--- config.mk ---
export PLATFORM = asap7
export DESIGN_NAME = alu_iter
export DESIGN_NICKNAME = d
export VERILOG_FILES = /design/src/rtl/alu_iter.sv
export SDC_FILE = /design/constraint.sdc
export NUM_CORES = 1
export LEC_CHECK = 0
export ABC_CLOCK_PERIOD_IN_PS = 620
export BUFFER_PORTS_ARGS = -buffer_cell BUFx2_ASAP7_75t_R
export CAP_MARGIN = 20
export CORE_MARGIN = 1.5
export CORE_UTILIZATION = 30
export CORNER = BC
export DETAILED_ROUTE_END_ITERATION = 16
export GPL_ROUTABILITY_DRIVEN = 1
export SYNTH_ARGS = -nofsm -noshare
export SYNTH_HDL_FRONTEND = slang
export SYNTH_SLANG_ARGS = --single-unit
--- constraint.sdc ---
# times in ps, capacitances in fF
create_clock -name clk -period 620 [get_ports clk]
set_input_delay 0 -clock clk [delete_from_list [all_inputs] [get_ports clk]]
set_output_delay 0 -clock clk [all_outputs]
set_load 10 [all_outputs]
--- src/rtl/alu_iter.sv ---
// Iterative ALU: single-cycle arithmetic/logic ops, shifts and rotates stepped one bit per cycle.
// Valid/ready handshake on both input and output; result and flags held until consumed.
module alu_iter #(
  parameter int WIDTH = 16
) (
  input  logic             clk,
  input  logic             rst,
  input  logic             in_valid,
  output logic             in_ready,
  input  logic [3:0]       op,
  input  logic [WIDTH-1:0] accum,
  input  logic [WIDTH-1:0] rhs,
  input  logic             c_in,
  output logic             out_valid,
  input  logic             out_ready,
  output logic [WIDTH-1:0] result,
  output logic             zero,
  output logic             neg,
  output logic             carry,
  output logic             ovf,
  output logic             err,
  output logic             busy
);
  localparam int LW = $clog2(WIDTH);
  localparam int CW = LW + 1;

  localparam logic [3:0] OP_ADD  = 4'd0;
  localparam logic [3:0] OP_SUB  = 4'd1;
  localparam logic [3:0] OP_TEST = 4'd2;
  localparam logic [3:0] OP_AND  = 4'd3;
  localparam logic [3:0] OP_OR   = 4'd4;
  localparam logic [3:0] OP_XOR  = 4'd5;
  localparam logic [3:0] OP_NOT  = 4'd6;
  localparam logic [3:0] OP_SHL  = 4'd7;
  localparam logic [3:0] OP_SHR  = 4'd8;
  localparam logic [3:0] OP_ASR  = 4'd9;
  localparam logic [3:0] OP_ROL  = 4'd10;
  localparam logic [3:0] OP_ROR  = 4'd11;
  localparam logic [3:0] OP_ADC  = 4'd12;
  localparam logic [3:0] OP_SBC  = 4'd13;

  typedef enum logic [1:0] {IDLE, SHIFT, DONE} state_t;

  state_t           r_state;
  logic [3:0]       r_op;
  logic [WIDTH-1:0] r_result;
  logic [CW-1:0]    r_cnt;
  logic             r_zero, r_neg, r_carry, r_ovf, r_err;

  logic             w_accept, w_isShift, w_cin;
  logic [CW-1:0]    w_n;
  logic [WIDTH:0]   w_sum, w_diff;
  logic [WIDTH-1:0] w_aluRes, w_stepRes;
  logic             w_aluCarry, w_aluOvf, w_aluErr, w_stepCarry;

  assign in_ready  = !rst && (r_state == IDLE || (r_state == DONE && out_ready));
  assign w_accept  = in_valid && in_ready;
  assign out_valid = (r_state == DONE);
  assign busy      = (r_state == SHIFT);
  assign result    = r_result;
  assign zero      = r_zero;
  assign neg       = r_neg;
  assign carry     = r_carry;
  assign ovf       = r_ovf;
  assign err       = r_err;

  // Single-cycle result from the live inputs; shift ops only use this path when the count is zero.
  always_comb begin
    w_cin      = c_in && (op == OP_ADC || op == OP_SBC);
    w_sum      = {1'b0, accum} + {1'b0, rhs} + {{WIDTH{1'b0}}, w_cin};
    w_diff     = {1'b0, accum} - {1'b0, rhs} - {{WIDTH{1'b0}}, w_cin};
    w_isShift  = (op >= OP_SHL) && (op <= OP_ROR);
    w_aluRes   = '0;
    w_aluCarry = 1'b0;
    w_aluOvf   = 1'b0;
    w_aluErr   = 1'b0;
    if (op == OP_ROL || op == OP_ROR)
      w_n = {1'b0, rhs[LW-1:0]};
    else if (|rhs[WIDTH-1:LW])
      w_n = CW'(WIDTH);
    else
      w_n = {1'b0, rhs[LW-1:0]};
    case (op)
      OP_ADD, OP_ADC: begin
        w_aluRes   = w_sum[WIDTH-1:0];
        w_aluCarry = w_sum[WIDTH];
        w_aluOvf   = (accum[WIDTH-1] == rhs[WIDTH-1]) && (w_sum[WIDTH-1] != accum[WIDTH-1]);
      end
      OP_SUB, OP_SBC: begin
        w_aluRes   = w_diff[WIDTH-1:0];
        w_aluCarry = w_diff[WIDTH];
        w_aluOvf   = (accum[WIDTH-1] != rhs[WIDTH-1]) && (w_diff[WIDTH-1] != accum[WIDTH-1]);
      end
      OP_TEST: w_aluRes = accum;
      OP_AND:  w_aluRes = accum & rhs;
      OP_OR:   w_aluRes = accum | rhs;
      OP_XOR:  w_aluRes = accum ^ rhs;
      OP_NOT:  w_aluRes = ~accum;
      OP_SHL, OP_SHR, OP_ASR, OP_ROL, OP_ROR: w_aluRes = accum;
      default: w_aluErr = 1'b1;
    endcase
  end

  // One-bit move of the work register; carry is the bit that leaves the end.
  always_comb begin
    w_stepRes   = r_result;
    w_stepCarry = 1'b0;
    case (r_op)
      OP_SHL: begin
        w_stepRes   = {r_result[WIDTH-2:0], 1'b0};
        w_stepCarry = r_result[WIDTH-1];
      end
      OP_SHR: begin
        w_stepRes   = {1'b0, r_result[WIDTH-1:1]};
        w_stepCarry = r_result[0];
      end
      OP_ASR: begin
        w_stepRes   = {r_result[WIDTH-1], r_result[WIDTH-1:1]};
        w_stepCarry = r_result[0];
      end
      OP_ROL: begin
        w_stepRes   = {r_result[WIDTH-2:0], r_result[WIDTH-1]};
        w_stepCarry = r_result[WIDTH-1];
      end
      OP_ROR: begin
        w_stepRes   = {r_result[0], r_result[WIDTH-1:1]};
        w_stepCarry = r_result[0];
      end
      default: ;
    endcase
  end

  // The result register doubles as the shift work register while in SHIFT.
  always_ff @(posedge clk or posedge rst) begin
    if (rst) begin
      r_state  <= IDLE;
      r_op     <= '0;
      r_result <= '0;
      r_cnt    <= '0;
      r_zero   <= 1'b0;
      r_neg    <= 1'b0;
      r_carry  <= 1'b0;
      r_ovf    <= 1'b0;
      r_err    <= 1'b0;
    end else begin
      case (r_state)
        SHIFT: begin
          r_result <= w_stepRes;
          r_carry  <= w_stepCarry;
          r_zero   <= (w_stepRes == '0);
          r_neg    <= w_stepRes[WIDTH-1];
          r_cnt    <= r_cnt - 1'b1;
          if (r_cnt == CW'(1))
            r_state <= DONE;
        end
        default: begin
          if (w_accept) begin
            r_op <= op;
            if (w_isShift && w_n != '0) begin
              r_result <= accum;
              r_cnt    <= w_n;
              r_carry  <= 1'b0;
              r_zero   <= 1'b0;
              r_neg    <= 1'b0;
              r_ovf    <= 1'b0;
              r_err    <= 1'b0;
              r_state  <= SHIFT;
            end else begin
              r_result <= w_aluRes;
              r_carry  <= w_aluCarry;
              r_ovf    <= w_aluOvf;
              r_err    <= w_aluErr;
              r_zero   <= !w_aluErr && (w_aluRes == '0);
              r_neg    <= w_aluRes[WIDTH-1];
              r_state  <= DONE;
            end
          end else if (r_state == DONE && out_ready) begin
            r_state <= IDLE;
          end
        end
      endcase
    end
  end

endmodule
==> metrics.md, run 1 <==
| Metric | Value |
|---|---|
| P&R area growth vs syn | `8.161%` |
| Crit start category | `primary input` |
| Final hold violation count | `0` |
| Crit-path max cell delay | `48 ps` |
| Slew Viols, Final | `0` |
| # IOs | `65` |
| Worst-case clock skew | `2.281 ps` |
| Setup repair after global routing missed its margin | `false` |
| Synth Warn # | `1` |
| Clock Pin Slew Worst Setup and Hold Paths | `16 ps` |
| Post-DR vias/cell | `7.973` |
| Most frequent CP cell | `OR5x1` |
| Min cycle time layout | `443.3 ps` |
| Post-Synthesis Mean Instance Area | `0.1139 um2` |
| First-pass GRT wire length | `3491 um` |
| Worst-skew pair later-pin latency | `41 ps` |
| Number of global-route vias before repair | `6409` |
| Leak pwr | `61.57 nW` |
| # DRC | `0` |
| Row count | `61` |
| Pwr Density | `3290 nW/um2` |
| Core footprint | `276.6 um2` |
| Die Height | `19.82 um` |
| H-tree levels | `2` |
| Post-synthesis adder-cell area fraction | `0.04141` |
| Compound-Gate Fraction of Synth Area | `0.3931` |
| Post-Layout Cell Count | `923` |
| Crit path arrival time | `470 ps` |
| DP HPWL | `1756 um` |
| Critical Path End Type | `register` |
| Antenna cells | `0` |
| Max clock buf depth | `2` |
| Relative slew margins | `0.4123` |
| Vias | `7359` |
| Initial DRC Count | `234` |
| CTS tree | `done` |
| Max rail drop VDD | `1.003 mV` |
| Routed len/inst | `2.476 um` |
| Final WS setup | `176.8 ps` |
| Post-Syn Area | `84.86 um2` |
| Slowest-stage cell, CP | `INVx2` |
| First drt pass iteration count | `4` |
| Die area | `392.8 um2` |
| Clock Tree Root | `BUFx4` |
| Largest net degree at the start of global routing | `37` |
| Buffers on Ports | `64` |
| Top FF cell, synth | `DFFASRHQNx1` |
| Critical path peak fanout | `27` |
| Placed Cells incl. Taps | `908` |
| Final setup viols | `0` |
| Outcome | `finished clean` |
| GRT M4 Usage | `0.01028` |
| Number of buffers created by CTS | `5` |
| Max cap viols | `0` |
| Worst-margin pin slew | `188.1 ps` |
| Share of layout cells above drive strength 1 | `0.3983` |
| Nets | `847` |
| Setup TNS | `0 ps` |
| Die Wd | `19.82 um` |
| Post-synthesis simple-gate area fraction | `0.2409` |
| Gate Count Post-Synth | `745` |
| Critical Path RT | `647 ps` |
| M2 GRT Util | `0.1777` |
| Setup CP Type | `primary input to register` |
| Main combinational cell family by area after synthesis | `compound AO/OA/AOI/OAI gates` |
| Worst slack at placement | `143.0 ps` |
| Most common cell after layout, fill and taps aside | `AO21x1` |
| Commonest non-fill, non-tap cells in the layout | `AO21x1, INVx1, BUFx2` |
| DRT Wirelength | `2285 um` |
| Worst hold-check path type | `primary input to register` |
| Crit share post-route | `0.7149` |
| Peak Freq | `2.256 GHz` |
| TritonCTS Sinks | `32` |
| GRT Max-Usage Layer | `M2` |
| All-layer global routing usage | `0.06785` |
| Grt ovf | `0` |
| Library cells used by synthesis | `44` |
| Post-DRT Antenna Nets | `0` |
| Gpl congestion | `0.5398` |
| Initial core utilization | `0.3068` |
| Seq/Total Area, Yosys | `0.1430` |
| XOR/XNOR share of the synthesized area | `0.09072` |
| Worst-path cell chain | `BUFx2, INVx2, AND4x1, FAx1, INVx1, OA31x2, AND2x2, FAx1, INVx1, AO32x1, AND2x2, OR5x1, OR3x1, OR4x1, OR2x2, OR5x1, OR5x1, OAI21x1` |
| GR Util M3 | `0.1288` |
| Final Util | `0.3318` |
| Seq cells post-synth | `32` |
| Post-synth ARST share | `1.000` |
[worst max-delay path: cells and delay by family]
family,cells,cell delay [ps]
and+or+nand+nor,9,234
adders and majority gates,2,54
buffers and inverters,4,109
AOI/OAI and AO/OA,3,58
[per-layer routing]
layer	share of wire	vias up	routed length [um]
M1	-	2793	-
M2	0.42	4082	956
M3	0.46	443	1059
M4	0.091	39	208
M5	0.027	2	61
M6	0	0	0
M7	0	-	0
[path summary, 6_finish.rpt]
path / start / endpoint / slack [ps] / cells past startpoint
worst max register to register: r_state[0]$_DFFE_PP0P_ / r_cnt[3]$_DFFE_PP0P_ / 232 / 7
max in group asynchronous: rst / result[0]$_DFFE_PP0P_ / 590 / 5
min in group asynchronous: rst / r_state[0]$_DFFE_PP0P_ / 3 / 5
worst min register to register: r_cnt[4]$_DFFE_PP0P_ / r_cnt[4]$_DFFE_PP0P_ / 44 / 1
worst min-delay path: rhs[0] / r_cnt[0]$_DFFE_PP0P_ / 1 / 3
worst max-delay path: op[1] / zero$_DFFE_PP0P_ / 177 / 18
[where the power goes]
part,internal (mW),leakage [nW],switching [mW]
clock network,0.0311,0.674,0.0278
registers,0.0555,3.74,0
logic,0.0911,57.2,0.0964
total,0.178,61.6,0.124
[kinds of logic (layout without fill, tap and decap cells)]
group / Yosys count / count (layout)
DFF: 32 / 32
AOI/OAI and AO/OA: 284 / 284
buffers and inverters: 135 / 160
and+or+nand+nor: 221 / 221
adders and majority gates: 24 / 24
other: 1 / 32
xor gates and xnor gates: 48 / 48
[sequential cells by signal, indices dropped and copies added (netlist names)]
register,flops
r_state,2
neg,1
carry,1
err,1
r_cnt,5
r_op,4
zero,1
result,16
ovf,1
[what timing repair did]
item                       CTS  global route
setup endpoints to repair    0             0
setup buffers                0             0
gates resized for setup      0             0
hold endpoints to repair    38             0
hold buffers                 8             0
[final cells by class]
| class | instances | area, um2 |
|---|---|---|
| clock inverters | 1 | 0.08748 |
| clock buffers | 6 | 0.7436 |
| inverters | 80 | 3.514 |
| fillers | 1404 | 184.8 |
| flip-flops and latches | 32 | 12.13 |
| multi-input cells | 577 | 65.01 |
| tie cells | 32 | 1.400 |
| repair buffers | 73 | 5.336 |
| well taps | 122 | 3.558 |
[cell usage after synthesis, types with 4 or more instances]
cell type / n / area (um2)
AOI211x1: 6 / 1.050
DFFASRHQNx1: 32 / 12.13
OR4x1: 16 / 1.633
OA31x2: 4 / 0.8748
OA211x2: 24 / 2.799
AO222x2: 6 / 1.050
MAJx2: 19 / 2.493
NAND2x1: 35 / 3.062
BUFx3: 5 / 0.4374
XOR2x2: 18 / 2.887
INVx1: 79 / 3.455
AO221x1: 17 / 2.479
OAI21x1: 19 / 2.216
AO32x1: 17 / 1.983
AO22x1: 6 / 0.7873
XNOR2x2: 30 / 4.811
OA21x2: 34 / 3.470
BUFx2: 49 / 3.572
OR2x2: 18 / 1.575
AND4x1: 8 / 0.8165
FAx1: 5 / 1.021
AO21x1: 103 / 9.010
OA222x2: 13 / 2.274
AND2x2: 61 / 5.336
AND3x1: 33 / 2.887
OR5x1: 4 / 0.4666
OAI22x1: 13 / 1.895
NOR2x1: 13 / 1.137
AOI21x1: 9 / 1.050
OR3x1: 22 / 1.925
AOI22x1: 4 / 0.5832
[through the flow]
stage | total power [mW] | hold WS (ps) | cell area [um2]
4_1_cts | 0.3018 | 0.2528 | 91.78
5_1_grt | 0.3121 | 0.1349 | 91.78
2_1_floorplan | 0.2212 | 10.62 | 86.21
3_5_place_dp | 0.2427 | 23.93 | 90.37
3_3_place_gp | 0.2422 | 24.27 | 90.37
6_report | 0.3019 | 1.032 | 91.78
(Power assumes the default switching activity.)
==> run 2, diff against run 1 <==
--- a/config.mk
+++ b/config.mk
@@ -5,7 +5,7 @@
 export SDC_FILE = /design/constraint.sdc
 export NUM_CORES = 1
 export LEC_CHECK = 0
-export ABC_CLOCK_PERIOD_IN_PS = 620
+export ABC_CLOCK_PERIOD_IN_PS = 411
 export BUFFER_PORTS_ARGS = -buffer_cell BUFx2_ASAP7_75t_R
 export CAP_MARGIN = 20
 export CORE_MARGIN = 1.5
==> constraint.sdc (replaced) <==
# times in ps, capacitances in fF
create_clock -name clk -period 411 [get_ports clk]
set_input_delay 0 -clock clk [delete_from_list [all_inputs] [get_ports clk]]
set_output_delay 0 -clock clk [all_outputs]
set_load 10 [all_outputs]
==> metrics.md, run 2 (synthesized netlist as in run 1, its figures left out) <==
| Metric | Value |
|---|---|
| Outcome | `finished clean` |
| Crit path arrival time | `378 ps (-92 ps)` |
| # DRC | `0 (unchanged)` |
| Number of buffers created by CTS | `5 (unchanged)` |
| Critical path peak fanout | `3 (-89%)` |
| Setup TNS | `0 ps (unchanged)` |
| Worst-case clock skew | `2.061 ps (-0.2203 ps)` |
| Number of global-route vias before repair | `6530 (+1.9%)` |
| Nets | `859 (+1.4%)` |
| Final setup viols | `0 (unchanged)` |
| Setup repair after global routing missed its margin | `false` |
| Largest net degree at the start of global routing | `36 (-2.7%)` |
| Post-DRT Antenna Nets | `0 (unchanged)` |
| DRT Wirelength | `2321 um (+1.6%)` |
| Share of layout cells above drive strength 1 | `0.4084 (+0.01011)` |
| Worst reg2reg path depth | `9 (+2)` |
| P&R area growth vs syn | `9.450%` |
| Relative slew margins | `0.6997 (+0.2874)` |
| Clock Tree Root | `BUFx4` |
| First-pass GRT wire length | `3534 um (+1.2%)` |
| Routed len/inst | `2.482 um (+0.27%)` |
| FILL cells | `1467 (+4.5%)` |
| Min cycle time layout | `351.1 ps` |
| P_int | `0.2742 mW (+54%)` |
| Worst hold-check path type | `primary input to register` |
| Vias | `7509 (+2.0%)` |
| Crit share post-route | `0.8543` |
| Post-DP Area | `91.36 um2 (+1.1%)` |
| RR Startpoint | `r_state[1]$_DFFE_PP0P_` |
| DP HPWL | `1780 um (+1.3%)` |
| Row count | `61 (unchanged)` |
| Die Height | `19.82 um (unchanged)` |
| Peak Freq | `2.848 GHz` |
| Switching power | `0.1857 mW (+50%)` |
| Commonest non-fill, non-tap cells in the layout | `AO21x1, INVx1, BUFx2` |
| Final hold violation count | `0 (unchanged)` |
| # IOs | `65 (unchanged)` |
| Hold Crit Start | `accum[2]` |
| Leak pwr | `62.50 nW (+1.5%)` |
| Comb pwr share | `0.620 (about the same)` |
| Core footprint | `276.6 um2 (unchanged)` |
| Switching share of total power | `0.4038 (-0.007400)` |
| Max rail drop VDD | `1.173 mV (+17%)` |
| Most common cell after layout, fill and taps aside | `AO21x1` |
| Sequential Power Share | `0.182 (-0.002)` |
| Largest register FFs | `16 (unchanged)` |
| Gpl congestion | `0.5896 (+9.2%)` |
| Resize count post-CTS | `0 (unchanged)` |
| Worst-skew pair later-pin latency | `41 ps (about the same)` |
| Critical Path Start | `op[3]` |
| First drt pass iteration count | `4 (unchanged)` |
| Flop-to-flop setup slack | `107 ps (-125 ps)` |
| Critical Path RT | `438 ps (-209 ps)` |
| Final Util | `0.3358 (+0.003954)` |
| Critical Path End | `zero$_DFFE_PP0P_` |
| Slew Viols, Final | `0 (unchanged)` |
| Die area | `392.8 um2 (unchanged)` |
| Initial DRC Count | `276 (+18%)` |
| Postcts setup bufs | `0 (unchanged)` |
| H-tree levels | `2 (unchanged)` |
| RR Endpoint | `zero$_DFFE_PP0P_` |
| Clock Pin Slew Worst Setup and Hold Paths | `15 ps (about the same)` |
| Max cap viols | `0 (unchanged)` |
| All-layer global routing usage | `0.06928 (+0.001435)` |
| CTS tree | `done` |
| Hold_buf cts | `9 (+1)` |
| Crit start category | `primary input` |
| Setup CP Type | `primary input to register` |
| Post-DR vias/cell | `8.031 (+0.73%)` |
| Max clock buf depth | `2 (unchanged)` |
| Clock Power Share | `0.197 (+0.002)` |
| Critical Path End Type | `register` |
| Die Wd | `19.82 um (unchanged)` |
| Grt ovf | `0 (unchanged)` |
| Worst-margin pin slew | `96.08 ps (-91.97 ps)` |
| Hold_ws | `1.619 ps (+0.5866 ps)` |
| TritonCTS Sinks | `32 (unchanged)` |
| Pwr Density | `4953 nW/um2 (+51%)` |
| Buffers on Ports | `64 (unchanged)` |
| Antenna cells | `0 (unchanged)` |
| Cell area after layout | `92.87 um2 (+1.2%)` |
| Initial core utilization | `0.3068 (unchanged)` |
==> run 2: changes by cell type in the layout (fill, tap and decap cells not counted) <==
cell    before  now
INVx3        0    1
INVx2        1    0
BUFx2       72   73
BUFx8        0    2
BUFx3        1   12
BUFx12       1    0
AND4x2       0    1
AND4x1       8    7
INVx4        1    0
==> run 2: layer usage <==
| layer | vias up | global-route usage | wire length (um) |
|---|---|---|---|
| M4 | 47 | 0.01477 | 214 |
| M2 | 4175 | 0.1751 | 968 |
| M5 | 0 | 0.01215 | 55 |
| M3 | 470 | 0.1345 | 1084 |
| M1 | 2817 | - | - |
| M7 | - | 0 | 0 |
| M6 | 0 | 0 | 0 |
==> run 2: worst min-delay path by stage <==
stage,slack [ps],cells past startpoint,end
final,2,3,result[2]$_DFFE_PP0P_
after global routing,0.3,3,result[2]$_DFFE_PP0P_
after CTS,0.9,3,result[2]$_DFFE_PP0P_
after detailed placement,25,3,r_state[1]$_DFFE_PP0P_
after global placement,25,3,r_state[1]$_DFFE_PP0P_
after floorplan,11,2,r_state[1]$_DFFE_PP0P_
==> run 2: worst max-delay path: stages <==
cell	delay, ps
BUFx2	10
BUFx2	13
AND4x2	29
FAx1	14
INVx1	19
AO221x1	26
AND2x2	19
FAx1	38
INVx1	11
AO32x1	22
AND2x2	14
OR5x1	28
OR3x1	21
OR4x1	25
OR2x2	16
OR5x1	31
OR5x1	31
OAI21x1	9
==> run 2: power groups by stage <==
stage | logic [mW] | registers (mW) | clock network [mW]
6_report | 0.285 | 0.0839 | 0.0908
3_5_place_dp | 0.282 | 0.0861 | 0
3_3_place_gp | 0.281 | 0.0861 | 0
2_1_floorplan | 0.251 | 0.0863 | 0
4_1_cts | 0.284 | 0.0839 | 0.0911
5_1_grt | 0.296 | 0.0838 | 0.0943
==> run 2: final cells by class <==
| class | instances | area (um2) | share of cell area |
|---|---|---|---|
| clock buffers | 7 | 0.8602 | 0.009262 |
| repair buffers | 85 | 6.371 | 0.06860 |
| well taps | 122 | 3.558 | 0.03830 |
| flip-flops and latches | 32 | 12.13 | 0.1306 |
| inverters | 80 | 3.528 | 0.03799 |
| tie cells | 32 | 1.400 | 0.01507 |
| multi-input cells | 577 | 65.03 | 0.7002 |
==> run 2: stage by stage <==
stage | total power, mW | cells | setup WS (ps)
floorplan | 0.3373 | 776 | 0.6867
global placement | 0.3676 | 919 | 20.30
detailed placement | 0.3681 | 919 | 19.65
CTS | 0.4591 | 935 | 60.67
global route | 0.4746 | 935 | 49.71
finish | 0.4600 | 935 | 59.88
